`config.mk`:
```
export PLATFORM = ihp-sg13g2
export DESIGN_NAME = alu_mult_seq
export DESIGN_NICKNAME = d
export VERILOG_FILES = /design/src/rtl/alu_mult_seq.sv
export SDC_FILE = /design/constraint.sdc
export NUM_CORES = 1
export LEC_CHECK = 0
export ABC_AREA = 1
export BUFFER_PORTS_ARGS = -buffer_cell sg13g2_buf_4
export CAP_MARGIN = 20
export CORE_MARGIN = 20
export CORE_UTILIZATION = 55
export DETAILED_ROUTE_END_ITERATION = 6
export GPL_TIMING_DRIVEN = 0
export PLACE_DENSITY_LB_ADDON = 0.15
export SLEW_MARGIN = 20
export SYNTH_ARGS = -nofsm -noshare
export SYNTH_HDL_FRONTEND = slang
export SYNTH_SLANG_ARGS = --single-unit
export TNS_END_PERCENT = 30
```
`constraint.sdc`:
```
create_clock -name CLK -period 1.9 [get_ports CLK]
set_input_delay 0.095 -clock CLK [delete_from_list [all_inputs] [get_ports CLK]]
set_output_delay 0.095 -clock CLK [all_outputs]
set_load 0.01 [all_outputs]
```
`src/rtl/alu_mult_seq.sv`:
```
// alu_mult_seq: multi-cycle unsigned WIDTH x WIDTH -> 2*WIDTH shift-add multiplier.
// It reuses the datapath's external ALU as its adder, one add per cycle. Each
// RUN cycle it presents {ProdHi, Mcand-or-0} to the ALU as an ADD, then shifts
// the carry, the sum and the remaining multiplier bits right by one place.
// All outputs come straight from flops. The next-cycle ALU operands are
// therefore computed from the next-state values of the product registers.
module alu_mult_seq #(
    parameter int WIDTH = 8
) (
    input  logic                 CLK,
    input  logic                 Reset,
    input  logic                 Start,
    input  logic [WIDTH-1:0]     MultA,
    input  logic [WIDTH-1:0]     MultB,
    output logic                 Busy,
    output logic                 Done,
    output logic [2*WIDTH-1:0]   Product,
    output logic [1:0]           ALUOp,
    output logic [WIDTH-1:0]     ALUSrcA,
    output logic [WIDTH-1:0]     ALUSrcB,
    input  logic [WIDTH-1:0]     ALUResult
);

    localparam int CNT_W = (WIDTH > 1) ? $clog2(WIDTH) : 1;
    localparam logic [CNT_W-1:0] LAST_CNT = CNT_W'(WIDTH - 1);

    localparam logic [1:0] ST_IDLE = 2'b00;
    localparam logic [1:0] ST_RUN  = 2'b01;
    localparam logic [1:0] ST_DONE = 2'b10;

    localparam logic [1:0] OP_AND = 2'b00;
    localparam logic [1:0] OP_ADD = 2'b01;

    // Carry out of an unsigned add, recovered from the wrapped sum alone.
    // When the addend is zero the sum equals the augend, so no carry is seen.
    function automatic logic add_carry(input logic [WIDTH-1:0] sum,
                                       input logic [WIDTH-1:0] augend);
        add_carry = (sum < augend);
    endfunction

    // Architectural state
    logic [1:0]        state_r;
    logic [WIDTH-1:0]  mcand_r;
    logic [WIDTH-1:0]  prod_hi_r;
    logic [WIDTH-1:0]  prod_lo_r;
    logic [CNT_W-1:0]  count_r;

    // Registered outputs
    logic              busy_r;
    logic              done_r;
    logic [1:0]        alu_op_r;
    logic [WIDTH-1:0]  alu_src_a_r;
    logic [WIDTH-1:0]  alu_src_b_r;

    // Next-state values
    logic [1:0]        state_nxt_s;
    logic [WIDTH-1:0]  mcand_nxt_s;
    logic [WIDTH-1:0]  prod_hi_nxt_s;
    logic [WIDTH-1:0]  prod_lo_nxt_s;
    logic [CNT_W-1:0]  count_nxt_s;
    logic              carry_s;

    // Next-output values
    logic              busy_nxt_s;
    logic              done_nxt_s;
    logic [1:0]        alu_op_nxt_s;
    logic [WIDTH-1:0]  alu_src_a_nxt_s;
    logic [WIDTH-1:0]  alu_src_b_nxt_s;

    // Sequencing and datapath next state: load on Start, one shift-add per RUN cycle
    always_comb begin
        state_nxt_s   = state_r;
        mcand_nxt_s   = mcand_r;
        prod_hi_nxt_s = prod_hi_r;
        prod_lo_nxt_s = prod_lo_r;
        count_nxt_s   = count_r;
        carry_s       = add_carry(ALUResult, prod_hi_r);
        case (state_r)
            ST_IDLE, ST_DONE: begin
                if (Start) begin
                    state_nxt_s   = ST_RUN;
                    mcand_nxt_s   = MultA;
                    prod_hi_nxt_s = {WIDTH{1'b0}};
                    prod_lo_nxt_s = MultB;
                    count_nxt_s   = {CNT_W{1'b0}};
                end else begin
                    state_nxt_s   = ST_IDLE;
                end
            end
            ST_RUN: begin
                // {hi, lo} <= {carry, sum, lo >> 1}
                prod_hi_nxt_s = {carry_s, ALUResult[WIDTH-1:1]};
                prod_lo_nxt_s = {ALUResult[0], prod_lo_r[WIDTH-1:1]};
                count_nxt_s   = count_r + {{(CNT_W-1){1'b0}}, 1'b1};
                if (count_r == LAST_CNT) begin
                    state_nxt_s = ST_DONE;
                end else begin
                    state_nxt_s = ST_RUN;
                end
            end
            default: begin
                state_nxt_s = ST_IDLE;
            end
        endcase
    end

    // Output values for the coming cycle, derived from the next state so the outputs can be flopped
    always_comb begin
        busy_nxt_s      = 1'b0;
        done_nxt_s      = 1'b0;
        alu_op_nxt_s    = OP_AND;
        alu_src_a_nxt_s = {WIDTH{1'b0}};
        alu_src_b_nxt_s = {WIDTH{1'b0}};
        case (state_nxt_s)
            ST_RUN: begin
                busy_nxt_s      = 1'b1;
                alu_op_nxt_s    = OP_ADD;
                alu_src_a_nxt_s = prod_hi_nxt_s;
                if (prod_lo_nxt_s[0]) begin
                    alu_src_b_nxt_s = mcand_nxt_s;
                end else begin
                    alu_src_b_nxt_s = {WIDTH{1'b0}};
                end
            end
            ST_DONE: begin
                done_nxt_s = 1'b1;
            end
            ST_IDLE: begin
                busy_nxt_s = 1'b0;
            end
            default: begin
                busy_nxt_s = 1'b0;
            end
        endcase
    end

    // State, datapath and output registers; synchronous reset discards any in-flight multiply
    always_ff @(posedge CLK) begin
        if (Reset) begin
            state_r     <= ST_IDLE;
            mcand_r     <= {WIDTH{1'b0}};
            prod_hi_r   <= {WIDTH{1'b0}};
            prod_lo_r   <= {WIDTH{1'b0}};
            count_r     <= {CNT_W{1'b0}};
            busy_r      <= 1'b0;
            done_r      <= 1'b0;
            alu_op_r    <= OP_AND;
            alu_src_a_r <= {WIDTH{1'b0}};
            alu_src_b_r <= {WIDTH{1'b0}};
        end else begin
            state_r     <= state_nxt_s;
            mcand_r     <= mcand_nxt_s;
            prod_hi_r   <= prod_hi_nxt_s;
            prod_lo_r   <= prod_lo_nxt_s;
            count_r     <= count_nxt_s;
            busy_r      <= busy_nxt_s;
            done_r      <= done_nxt_s;
            alu_op_r    <= alu_op_nxt_s;
            alu_src_a_r <= alu_src_a_nxt_s;
            alu_src_b_r <= alu_src_b_nxt_s;
        end
    end

    assign Busy    = busy_r;
    assign Done    = done_r;
    assign Product = {prod_hi_r, prod_lo_r};
    assign ALUOp   = alu_op_r;
    assign ALUSrcA = alu_src_a_r;
    assign ALUSrcB = alu_src_b_r;

endmodule

```
# [After elaboration in Yosys (flattened, before gate mapping)]
# Cells that the tools add are included.
[totals] register_bits=49 out_inout_bits=36
[classes] n_addsub=1 n_lt_le_gt_ge=1 eq_ne=6 n_mux=14 bitwise=2 n_reduce_logical=6
[ops] op="$mux 8" n=4
[ops] op="$pmux 8 s2" n=2
[ops] op="$lt 8x8->1" n=1
[ops] op="$pmux 3 s2" n=1
[ops] op="$eq 2x1->1 const B" n=2
[ops] op="$eq 2x2->1 const B" n=2
[ops] op="$mux 1" n=4
[ops] op="$pmux 2 s2" n=1
[ops] op="$reduce_or 2->1" n=2
[ops] op="$add 3x1->3 const B" n=1
[ops] op="$eq 3x3->1 const B" n=1
[ops] op="$mux 3" n=1
[ops] op="$reduce_or 3->1" n=1
[ops] op="$logic_not 2->1" n=1
[ops] op="$mux 2" n=1
[ops] op="$ne 2x2->1 const B" n=1
[ops] op="$not 1->1" n=2
[ops] op="$reduce_and 2->1" n=1
[ops] op="$reduce_bool 2->1" n=1

# [Depth between registers and ports, before layout]
# Gate-level depths: netlist of the first run.
[logic_depth] ltp_word=6 ltp_mapped=10 depth_no_buf=10

# [Worst setup path after synthesis of the first run]
# Ideal clock, no wire load.
[synth_timing] kind="reg2reg" start="register ALUOp[0] (netlist name)" end="register alu_src_b_r[0], in the netlist ALUSrcB[0]" t_arrival_ns=0.790 n_path_buf=0 required_ns=1.778 setup_slack_ns=0.988 synth_period_minus_slack_ns=0.912 stages_incl_launch_ff=10 path_cell_list="dfrbpq_1 > inv_4 > nor2_2 > inv_2 > nand2_2 > nor2b_1 > a221oi_1 > nor2_2 > nand2_2 > nor2_1"
[synth_lines] item="end signal, assigned" line="149" rtl="alu_src_b_r <= {WIDTH{1'b0}};"
[synth_lines] item="end signal, assigned" line="160" rtl="alu_src_b_r <= alu_src_b_nxt_s;"
[synth_lines] item="end, declared" line="53" rtl="logic [WIDTH-1:0] alu_src_b_r;"

==> implementation parameters, run 1 <==
Parameter                              Value

Synthesis
  Post-synthesis cell type with the largest combined area    dfrbpq_1
  Synth top area share    approximately 64%
  Number of storage elements in the synthesis netlist    45
  Most used flip-flop cell after synthesis    dfrbpq_1
  Post-synthesis area per instance    approximately 18 um^2
  Number of unique standard cell types used by synthesis    22
  Sequential element share of the synthesized area    around 64%
  Top cells by area in the synthesized netlist    dfrbpq_1 (64%), nor2_1 (7.8%), a22oi_1 (5.7%), nand2_1 (4.4%), a21oi_1 (3.2%)
  Top cell types by occurrence after synthesis    dfrbpq_1 (45), nor2_1 (37), nand2_1 (21)
  Count of yosys warnings during synthesis    1
  Synthesized cell area    roughly 0.0034 mm^2
  Cells after synthesis    about 190
  Cell with the most instances after synthesis    dfrbpq_1

Pwr
  VDD IR max    3.65 mV
  Fraction of power spent switching nets    between 15 and 20%
  Clock network fraction of design power    roughly a fifth
  Pint    about 1600 uW
  Leakage Power    about 0.10 uW
  Power share of the combinational group    10.2%
  Power Density    roughly 400 mW/mm^2
  Proportion of power drawn by flip-flops and latches    70.1%
  Psw    323 uW

Layout
  Post-Route Utilization    approximately 80%
  Final non-filler cell total    317
  Proportion of layout cells with a drive suffix above 1    roughly a quarter
  Signed area change from the synthesized netlist to the final layout    40.9%
  Total inserted antenna cells    0
  Total Nets Final    343

Worst setup path
  Crit-path cells    inv_4 > nand2_2 > buf_1 > nand2_2 > inv_2 > buf_4 > buf_1 > nand2_1 > a21oi_1
  Slowest cell on the critical path    dfrbpq_1
  Critical path depth    9
  Critical Path Sink Type    register
  Data arrival time at the worst-slack endpoint    ~1400 ps
  CP bufs+invs    5
  Required arrival time at the worst endpoint    roughly 2000 ps
  Crit-path leading delay family    buffers and inverters
  Critical Path Fanout Max    8
  Crit path launch type    register
  Critical Path Max Stage Delay    220 ps
  Crit Path Category    reg -> reg
  FF-to-FF path depth    9

Clock network
  Deepest clock path buffer count    2
  Post-CTS setup buffers    0
  Clock buffers created by TritonCTS    9
  Clock tree from TritonCTS    done
  Sink count of the clock tree    45
  H-tree lvl count    3
  Count of cells resized by post-cts repair    0
  Clk Latency, worst-skew pair    between 200 and 250 ps
  Clock edge transition at the registers on the reported setup and hold paths    approximately 50 ps
  Number of hold-repair buffers added at the cts stage    0
  CTS Root Cell    buf_4

Routing
  Remaining antenna violation count    0
  Avg WL per Cell    ~22 um
  Total wire length after detailed routing    7110 um
  Post-detailed-route via-to-cell ratio    5.03
  Drt first pass iters    4
  DRC violation count after routing    0
  Total number of vias    approximately 1.6k
  Detailed Route Iter0 Violations    102

Floorplanning
  Starting density of the core    between 50% and 60%
  Overall die width    around 120 um
  # IOs    63
  Vertical extent of the die    119 um
  Number of tap instances    0
  Die footprint    roughly 0.014 mm^2
  Core box area    slightly below 0.006 mm^2
  Standard-cell row count    20

Placement
  Buffers on Ports    60
  DP Cell Count    305
  Global placement routability congestion    slightly above 0.5
  Total half-perimeter wirelength after legalization and detailed placement    5660 um

STA
  Final Max Slew Viols    0
  Final setup violation count    0
  Hold violation total from the final report    0
  Number of max-fanout violations in the final report    0
  Relative slew slack    92.4%
  Post-route clock period utilization    69.8%
  Clock tree skew after final layout    between 4 and 5 ps
  Slew at the pin with the worst max-slew slack    192 ps
  Maximum clock frequency    roughly 750 MHz
  Minimum clock period    approximately 1300 ps
  Post-route setup TNS    0 ps
  Unrepaired setup endpoints after global routing    no

Hold path
  Classification of the worst-slack hold path    in -> reg
  Worst Hold Depth    3

GRT
  Number of antenna violations at the first check in global routing    0
  Total GRT Usage    slightly above 7%
  Maximum number of pins on one net before global-route repair    9
  Overflow after GRT    0
  Wire length of the first global-routing pass    10900 um
  Via count of the first global-routing pass    1637

Outcome
  Status    finished clean

Job
  Number of maximum-capacitance violations    0
==> registers in the layout, indices dropped and copies added (netlist names) <==
| register | flops |
|---|---|
| count_r | 3 |
| state_r | 1 |
| prod_lo_r | 8 |
| mcand_r | 8 |
| ALUSrcB | 8 |
| ALUOp | 1 |
| ALUSrcA | 8 |
| prod_hi_r | 8 |
==> tightest hold or removal path, delay by kind of cell <==
family | cells | cell delay [ps]
AO/OA/AOI/OAI | 2 | 120
buffers and inverters | 1 | 60
==> final timing paths <==
check                            startpoint                   endpoint  slack [ps]
hold reg to reg   prod_lo_r[3]$_SDFFE_PP0P_  prod_lo_r[3]$_SDFFE_PP0P_         330
setup / recovery        ALUOp[0]$_SDFF_PP0_    count_r[2]$_SDFFE_PP0P_         570
setup reg to reg        ALUOp[0]$_SDFF_PP0_    count_r[2]$_SDFFE_PP0P_         570
hold / removal                     MultB[2]  prod_lo_r[2]$_SDFFE_PP0P_          90
==> cell type report <==
type / instances / area [um^2]
tie cells: 46 / 334
fillers: 249 / 1120
multi-input cells: 120 / 1040
flip-flops and latches: 45 / 2200
inverters: 17 / 103
clock buffers: 9 / 131
plain buffers: 8 / 65.3
clock inverters: 3 / 16.3
repair buffers: 69 / 936
==> through the flow <==
stage | setup WS [ps] | instance area, um^2 | total power, uW | hold WS, ps
after floorplan | 988 | 3750 | 1460 | 245
after global placement | 838 | 4620 | 1550 | 300
after detailed placement | 600 | 4690 | 1560 | 313
after CTS | 579 | 4830 | 1940 | 75.4
after global routing | 460 | 4830 | 1990 | 71.6
final | 573 | 4830 | 1930 | 86.0
==> placed cells by master (no fill, tap or decap), drive strengths merged <==
cell type  Yosys  layout
nand3          1       1
tielo          1       1
tiehi          1      45
buf            8      86
xnor2          1       1
a21oi         12      12
nand2         25      25
nand2b         9       9
nor2b          1       1
nor2          39      39
nor3           1       1
o21ai         11      11
xor2           1       1
inv           17      20
a22oi         18      18
dfrbpq        45      45
a221oi         1       1
==> kinds of logic (layout without fill, tap and decap cells) <==
| group | Yosys count | in the layout | share of synthesized area [%] |
|---|---|---|---|
| compound gates | 42 | 42 | 12.2 |
| xor+xnor | 2 | 2 | 0.846 |
| buf+inv | 25 | 106 | 4.92 |
| flops | 45 | 45 | 64.3 |
| other cells | 2 | 46 | 0.423 |
| simple gates | 76 | 76 | 17.3 |
==> routing by layer <==
| metal | part of all wire, % | routed length, um | global-route usage, % |
|---|---|---|---|
| Metal2 | 57 | 4060 | 20.2 |
| Metal3 | 41 | 2890 | 10.2 |
| Metal4 | 1.7 | 122 | 0 |
| Metal5 | 0.52 | 37 | 0 |
==> power groups by stage <==
stage                     clock (uW)  combinational [uW]  sequential, uW
after floorplan                    0                88.7            1370
after global placement             0                 183            1370
after detailed placement           0                 194            1370
after CTS                        389                 196            1350
after global routing             420                 218            1350
final                            380                 197            1350
(Power assumes the default switching activity.)
==> run 2, diff against run 1 <==
--- a/config.mk
+++ b/config.mk
@@ -9,7 +9,7 @@
 export BUFFER_PORTS_ARGS = -buffer_cell sg13g2_buf_4
 export CAP_MARGIN = 20
 export CORE_MARGIN = 20
-export CORE_UTILIZATION = 55
+export CORE_UTILIZATION = 51
 export DETAILED_ROUTE_END_ITERATION = 6
 export GPL_TIMING_DRIVEN = 0
 export PLACE_DENSITY_LB_ADDON = 0.15
==> constraint.sdc (replaced) <==
create_clock -name CLK -period 1.3 [get_ports CLK]
set_input_delay 0.065 -clock CLK [delete_from_list [all_inputs] [get_ports CLK]]
set_output_delay 0.065 -clock CLK [all_outputs]
set_load 0.01 [all_outputs]
==> run 2 against run 1 <==
Effect of this change:
- cell area rose by 0.23%
- fmax grew 12%
- critical path depth up 1
- combinational power increased by 46%
- worst setup slack lost 460 ps
==> implementation parameters, run 2 (synthesis gave the netlist of run 1 again) <==
Parameter                              Value

Clock network
  Deepest clock path buffer count    2 (unchanged)
  Clock buffers created by TritonCTS    9 (unchanged)
  Post-CTS setup buffers    0 (unchanged)
  Sink count of the clock tree    45 (unchanged)
  Clock edge transition at the registers on the reported setup and hold paths    50 ps (about the same)
  Number of hold-repair buffers added at the cts stage    0 (unchanged)
  Clock tree from TritonCTS    done
  Clk Latency, worst-skew pair    230 ps (about the same)
  CTS Root Cell    buf_4
  Count of cells resized by post-cts repair    2 (+2)
  H-tree lvl count    3 (unchanged)

Worst setup path
  Data arrival time at the worst-slack endpoint    1300 ps (-120 ps)
  CP bufs+invs    6 (+1)
  Critical Path Sink Type    register
  Slowest cell on the critical path    dfrbpq_1
  Crit path launch type    register
  Critical Path Fanout Max    8 (unchanged)
  Crit-path leading delay family    buffers and inverters
  Required arrival time at the worst endpoint    1410 ps (-590 ps)
  Critical Path Max Stage Delay    220 ps (about the same)
  Crit-path cells    inv_4 > nor2_2 > buf_4 > inv_2 > nand2_2 > inv_2 > buf_4 > buf_2 > a22oi_1 > nor2_1
  Crit Path Category    reg -> reg

Placement
  Buffers on Ports    60 (unchanged)
  Total half-perimeter wirelength after legalization and detailed placement    5610 um (-0.93%)
  Global placement routability congestion    0.503 (-2.8%)

Routing
  Remaining antenna violation count    0 (unchanged)
  DRC violation count after routing    0 (unchanged)
  Post-detailed-route via-to-cell ratio    4.94 (-1.7%)
  Drt first pass iters    4 (unchanged)
  Routed wire length on Metal3    2840 um (-1.8%)
  Metal2 Routed Length    3970 um (-2.2%)
  DR WL Metal4    99 um (-19%)
  Total number of vias    1567 (-1.7%)
  Total wire length after detailed routing    6940 um (-2.5%)
  Avg WL per Cell    21.9 um (-2.5%)
  Detailed Route Iter0 Violations    72 (-29%)

GRT
  Number of antenna violations at the first check in global routing    0 (unchanged)
  Maximum number of pins on one net before global-route repair    9 (unchanged)
  Wire length of the first global-routing pass    10800 um (-0.99%)
  Total GRT Usage    6.88% (-0.38 points)
  Via count of the first global-routing pass    1619 (-1.1%)
  Overflow after GRT    0 (unchanged)

Pwr
  Leakage Power    0.118 uW (+15%)
  Power Density    583 mW/mm^2 (+46%)
  Final Power    2830 uW (+46%)
  VDD IR max    6.93 mV (+90%)

Layout
  Proportion of layout cells with a drive suffix above 1    26.2% (+0.95 points)
  Commonest non-fill, non-tap cell in the layout    buf_4
  Signed area change from the synthesized netlist to the final layout    41.2%
  Total inserted antenna cells    0 (unchanged)
  Total Nets Final    343 (unchanged)
  Most frequent cells in the layout    buf_4 (71), dfrbpq_1 (45), tiehi (45), nor2_1 (37), nand2_1 (21)

Job
  Number of maximum-capacitance violations    0 (unchanged)

Floorplanning
  Die footprint    0.0149 mm^2 (+5.2%)
  Number of tap instances    0 (unchanged)
  Core box area    0.00617 mm^2 (+3.7%)
  Vertical extent of the die    122 um (+2.6%)
  Overall die width    122 um (+2.6%)
  # IOs    63 (unchanged)
  Starting density of the core    55.6% (-2.0 points)
  Standard-cell row count    20 (unchanged)

STA
  Slew at the pin with the worst max-slew slack    184 ps (-7.27 ps)
  Clock tree skew after final layout    7.06 ps (+2.57 ps)
  Hold violation total from the final report    0 (unchanged)
  Maximum clock frequency    842 MHz (+12%)
  Unrepaired setup endpoints after global routing    no
  Final Max Slew Viols    0 (unchanged)
  Minimum clock period    1190 ps (-139 ps)
  Number of max-fanout violations in the final report    0 (unchanged)
  Worst hold slack    55.7 ps (-30.3 ps)
  Post-route setup TNS    0 ps (unchanged)
  Post-route clock period utilization    91.4% (+22 points)
  Relative slew slack    92.6% (+0.29 points)
  Final setup violation count    0 (unchanged)

Outcome
  Status    finished clean

Hold path
  Classification of the worst-slack hold path    in -> reg
[run 2: cell type report]
class	instances	area, um^2
Multi-Input combinational cell	120	1040
Sequential cell	45	2200
Clock inverter	3	16.3
Tie cell	46	334
Timing Repair Buffer	69	947
Clock buffer	9	131
Fill cell	254	1320
Inverter	17	103
Buffer	8	65.3
[run 2: worst paths after layout]
check                           slack, ps                   endpoint               startpoint  depth (start not counted)
worst min-delay path                   60  prod_lo_r[3]$_SDFFE_PP0P_                 MultB[3]                          3
worst min register to register        310      state_r[1]$_SDFF_PP0_  count_r[2]$_SDFFE_PP0P_                          2
worst max-delay path                  110      ALUSrcA[6]$_SDFF_PP0_      ALUOp[0]$_SDFF_PP0_                         10
worst max register to register        110      ALUSrcA[6]$_SDFF_PP0_      ALUOp[0]$_SDFF_PP0_                         10
[run 2: power breakdown]
part	switching [uW]	total (uW)	internal, uW
clock	299	561	261
combinational	150	288	138
sequential	24.2	1980	1950
[run 2: tightest hold or removal path, stage by stage]
cell     delay, ps
buf_4           60
a22oi_1         60
a21oi_1         60
[run 2: per-layer routing]
metal	GRT usage [%]	vias to the layer above	part of all wire [%]
Metal5	0	-	0.40
Metal2	19.0	664	57
Metal4	0	2	1.4
Metal1	-	864	-
Metal3	9.62	37	41
[run 2: per-stage QoR]
| step | cell area, um^2 | util, % | cells | setup slack, ps |
|---|---|---|---|---|
| 2_1_floorplan | 3750 | - | 236 | 388 |
| 3_3_place_gp | 4620 | 74.9 | 296 | 234 |
| 3_5_place_dp | 4690 | 76.0 | 305 | -36.8 |
| 4_1_cts | 4840 | 78.4 | 317 | 30.1 |
| 5_1_grt | 4840 | 78.5 | 317 | 17.9 |
| 6_report | 4840 | 78.5 | 317 | 112 |
==> run 3, diff against run 2 <==
--- a/config.mk
+++ b/config.mk
@@ -9,7 +9,8 @@
 export BUFFER_PORTS_ARGS = -buffer_cell sg13g2_buf_4
 export CAP_MARGIN = 20
 export CORE_MARGIN = 20
-export CORE_UTILIZATION = 51
+export CORE_UTILIZATION = 52
+export CTS_BUF_LIST = sg13g2_buf_4 sg13g2_buf_8
 export DETAILED_ROUTE_END_ITERATION = 6
 export GPL_TIMING_DRIVEN = 0
 export PLACE_DENSITY_LB_ADDON = 0.15
==> run 3 against run 2 <==
Effect of this change:
- wire length rose by 3.3%
- fmax shrank 0.78%
- clock skew shrank 3.5 ps
- via count fell by 0.32%
- sequential cell count did not move
- cell area increased by 0.15%
- critical path depth stayed put
==> implementation parameters, run 3 (synthesis gave the netlist of run 1 again) <==
Parameter                              Value

Clock network
  Number of hold-repair buffers added at the cts stage    0 (unchanged)
  Clock tree from TritonCTS    done
  Clk Latency, worst-skew pair    220 ps (about the same)
  Clock buffers created by TritonCTS    9 (unchanged)
  H-tree lvl count    3 (unchanged)
  CTS Root Cell    buf_4
  Post-CTS setup buffers    0 (unchanged)
  Clock edge transition at the registers on the reported setup and hold paths    40 ps (about the same)
  Deepest clock path buffer count    2 (unchanged)
  Count of cells resized by post-cts repair    1 (-1)
  Sink count of the clock tree    45 (unchanged)

STA
  Final setup violation count    0 (unchanged)
  Hold violation total from the final report    0 (unchanged)
  Slack of the critical path    103 ps (-9.34 ps)
  Slew at the pin with the worst max-slew slack    203 ps (+19.1 ps)
  Maximum clock frequency    835 MHz (-0.78%)
  Number of max-fanout violations in the final report    0 (unchanged)
  Post-route setup TNS    0 ps (unchanged)
  Final Max Slew Viols    0 (unchanged)
  Post-route clock period utilization    92.1% (+0.72 points)
  Minimum clock period    1200 ps (+9.34 ps)
  Clock tree skew after final layout    3.59 ps (-3.47 ps)
  Relative slew slack    91.9% (-0.76 points)
  Unrepaired setup endpoints after global routing    no

Worst setup path
  Data arrival time at the worst-slack endpoint    1300 ps (about the same)
  Critical Path Fanout Max    8 (unchanged)
  Required arrival time at the worst endpoint    1400 ps (about the same)
  Crit-path cells    inv_4 > nor2_2 > buf_8 > inv_2 > nand2_2 > inv_2 > buf_4 > buf_2 > a22oi_1 > nor2_1
  Slowest cell on the critical path    dfrbpq_1
  Beginning of the critical path    ALUOp[0]$_SDFF_PP0_
  Critical Path Max Stage Delay    230 ps (about the same)
  Crit path launch type    register
  FF-to-FF path depth    10 (unchanged)
  Endpoint of the most critical register-to-register path    prod_hi_r[6]$_SDFF_PP0_
  Cell repeated most along the worst path    inv_2
  Crit Path Category    reg -> reg
  Register-to-register setup slack    100 ps (about the same)
  Crit-path leading delay family    buffers and inverters
  Critical Path Sink Type    register
  CP bufs+invs    6 (unchanged)
  Launch instance of the worst register-to-register path    ALUOp[0]$_SDFF_PP0_

Routing
  Total wire length after detailed routing    7170 um (+3.3%)
  Metal2 Routed Length    4030 um (+1.6%)
  Routed wire length on Metal3    3020 um (+6.3%)
  Remaining antenna violation count    0 (unchanged)
  Detailed Route Iter0 Violations    132 (+83%)
  Drt first pass iters    4 (unchanged)
  Total number of vias    1562 (-0.32%)
  Avg WL per Cell    22.6 um (+3.3%)
  DR WL Metal4    114 um (+15%)
  Post-detailed-route via-to-cell ratio    4.93 (-0.32%)
  DRC violation count after routing    0 (unchanged)

Layout
  Area of the multi-input gates    0.00104 mm^2 (unchanged)
  Total inserted antenna cells    0 (unchanged)
  Final non-filler cell total    317 (unchanged)
  Most frequent cells in the layout    buf_4 (70), dfrbpq_1 (45), tiehi (45), nor2_1 (37), nand2_1 (21)
  Proportion of layout cells with a drive suffix above 1    25.9% (-0.32 points)
  Commonest non-fill, non-tap cell in the layout    buf_4
  Signed area change from the synthesized netlist to the final layout    41.4%
  Fill count    254 (unchanged)
  Total Nets Final    343 (unchanged)
  Sequential Area    0.00220 mm^2 (unchanged)

Pwr
  Psw    465 uW (-1.8%)
  Leakage Power    0.112 uW (-5.1%)
  Power Density    581 mW/mm^2 (-0.38%)
  Final Power    2820 uW (-0.23%)
  Power share of the combinational group    10.4% (+0.2 points)
  Clock network fraction of design power    19.4% (-0.4 points)
  Proportion of power drawn by flip-flops and latches    70.2% (+0.2 points)
  Pint    2350 uW (about the same)
  VDD IR max    17.8 mV (+160%)
  Fraction of power spent switching nets    16.5% (-0.26 points)

Floorplanning
  Core box area    0.00610 mm^2 (-1.2%)
  # IOs    63 (unchanged)
  Die footprint    0.0147 mm^2 (-1.3%)
  Standard-cell row count    20 (unchanged)
  Vertical extent of the die    121 um (-0.65%)
  Overall die width    121 um (-0.65%)
  Number of tap instances    0 (unchanged)
  Starting density of the core    56.3% (+0.66 points)

Placement
  Worst slack after detailed placement    -22.9 ps (+13.9 ps)
  Global placement routability congestion    0.536 (+6.6%)
  Buffers on Ports    60 (unchanged)
  DP Cell Count    305 (unchanged)
  Total half-perimeter wirelength after legalization and detailed placement    5940 um (+5.9%)

GRT
  Wire length of the first global-routing pass    11100 um (+2.7%)
  Via count of the first global-routing pass    1662 (+2.7%)
  Maximum number of pins on one net before global-route repair    9 (unchanged)
  Overflow after GRT    0 (unchanged)
  Number of antenna violations at the first check in global routing    0 (unchanged)
  Total GRT Usage    7.14% (+0.26 points)

Hold path
  Hold path start    MultB[5]
  Hold Path End    prod_lo_r[5]$_SDFFE_PP0P_
  Worst Hold Depth    3 (unchanged)
  Classification of the worst-slack hold path    in -> reg

Job
  Number of maximum-capacitance violations    0 (unchanged)

Outcome
  Status    finished clean
-- run 3: cell types whose count changed in the layout (fill, tap and decap cells not counted) --
cell   before  now
buf_1      13   14
buf_8       0    1
buf_2       2    1
buf_4      71   70
-- run 3: area by class of cell --
class                           instances  area share (%)
Tie cell                               46            6.88
Inverter                               17            2.13
Multi-Input combinational cell        120            21.5
Clock inverter                          3           0.337
Timing Repair Buffer                   69            19.7
Clock buffer                            9            2.69
Buffer                                  8            1.35
Sequential cell                        45            45.4
-- run 3: worst min-delay path, delay by kind of cell --
kind                   cells  cell delay, ps
AOI/OAI and AO/OA          2             120
buffers and inverters      1              60
-- run 3: worst max-delay path by stage --
stage                                          to  slack, ps  depth (start not counted)
after detailed placement  prod_hi_r[6]$_SDFF_PP0_        -20                         10
after floorplan             ALUSrcB[0]$_SDFF_PP0_        390                          9
after CTS                 prod_hi_r[6]$_SDFF_PP0_         10                         10
final                     prod_hi_r[6]$_SDFF_PP0_        100                         10
after global routing        ALUSrcB[3]$_SDFF_PP0_         10                          8
after global placement    prod_hi_r[6]$_SDFF_PP0_        220                          8
-- run 3: power groups by stage --
stage,clock network [uW],logic (uW),registers (uW)
after floorplan,0,130,2000
after global placement,0,268,2000
after detailed placement,0,285,2000
after CTS,565,287,1980
after global routing,610,325,1980
final,548,293,1980
-- run 3: through the flow --
step / area, um^2 / hold slack [ps] / utilization (%)
global route: 4850 / 48.0 / 79.6
CTS: 4840 / 52.8 / 79.3
detailed placement: 4690 / 291 / 76.9
floorplan: 3750 / 215 / -
global placement: 4620 / 284 / 75.8
finish: 4850 / 56.5 / 79.6
-- run 3: per-layer routing --
metal	GRT usage, %	vias to the layer above	share of wire, %
Metal5	0	-	0
Metal4	0	0	1.6
Metal3	10.4	29	42
Metal2	19.2	671	56
Metal1	-	862	-
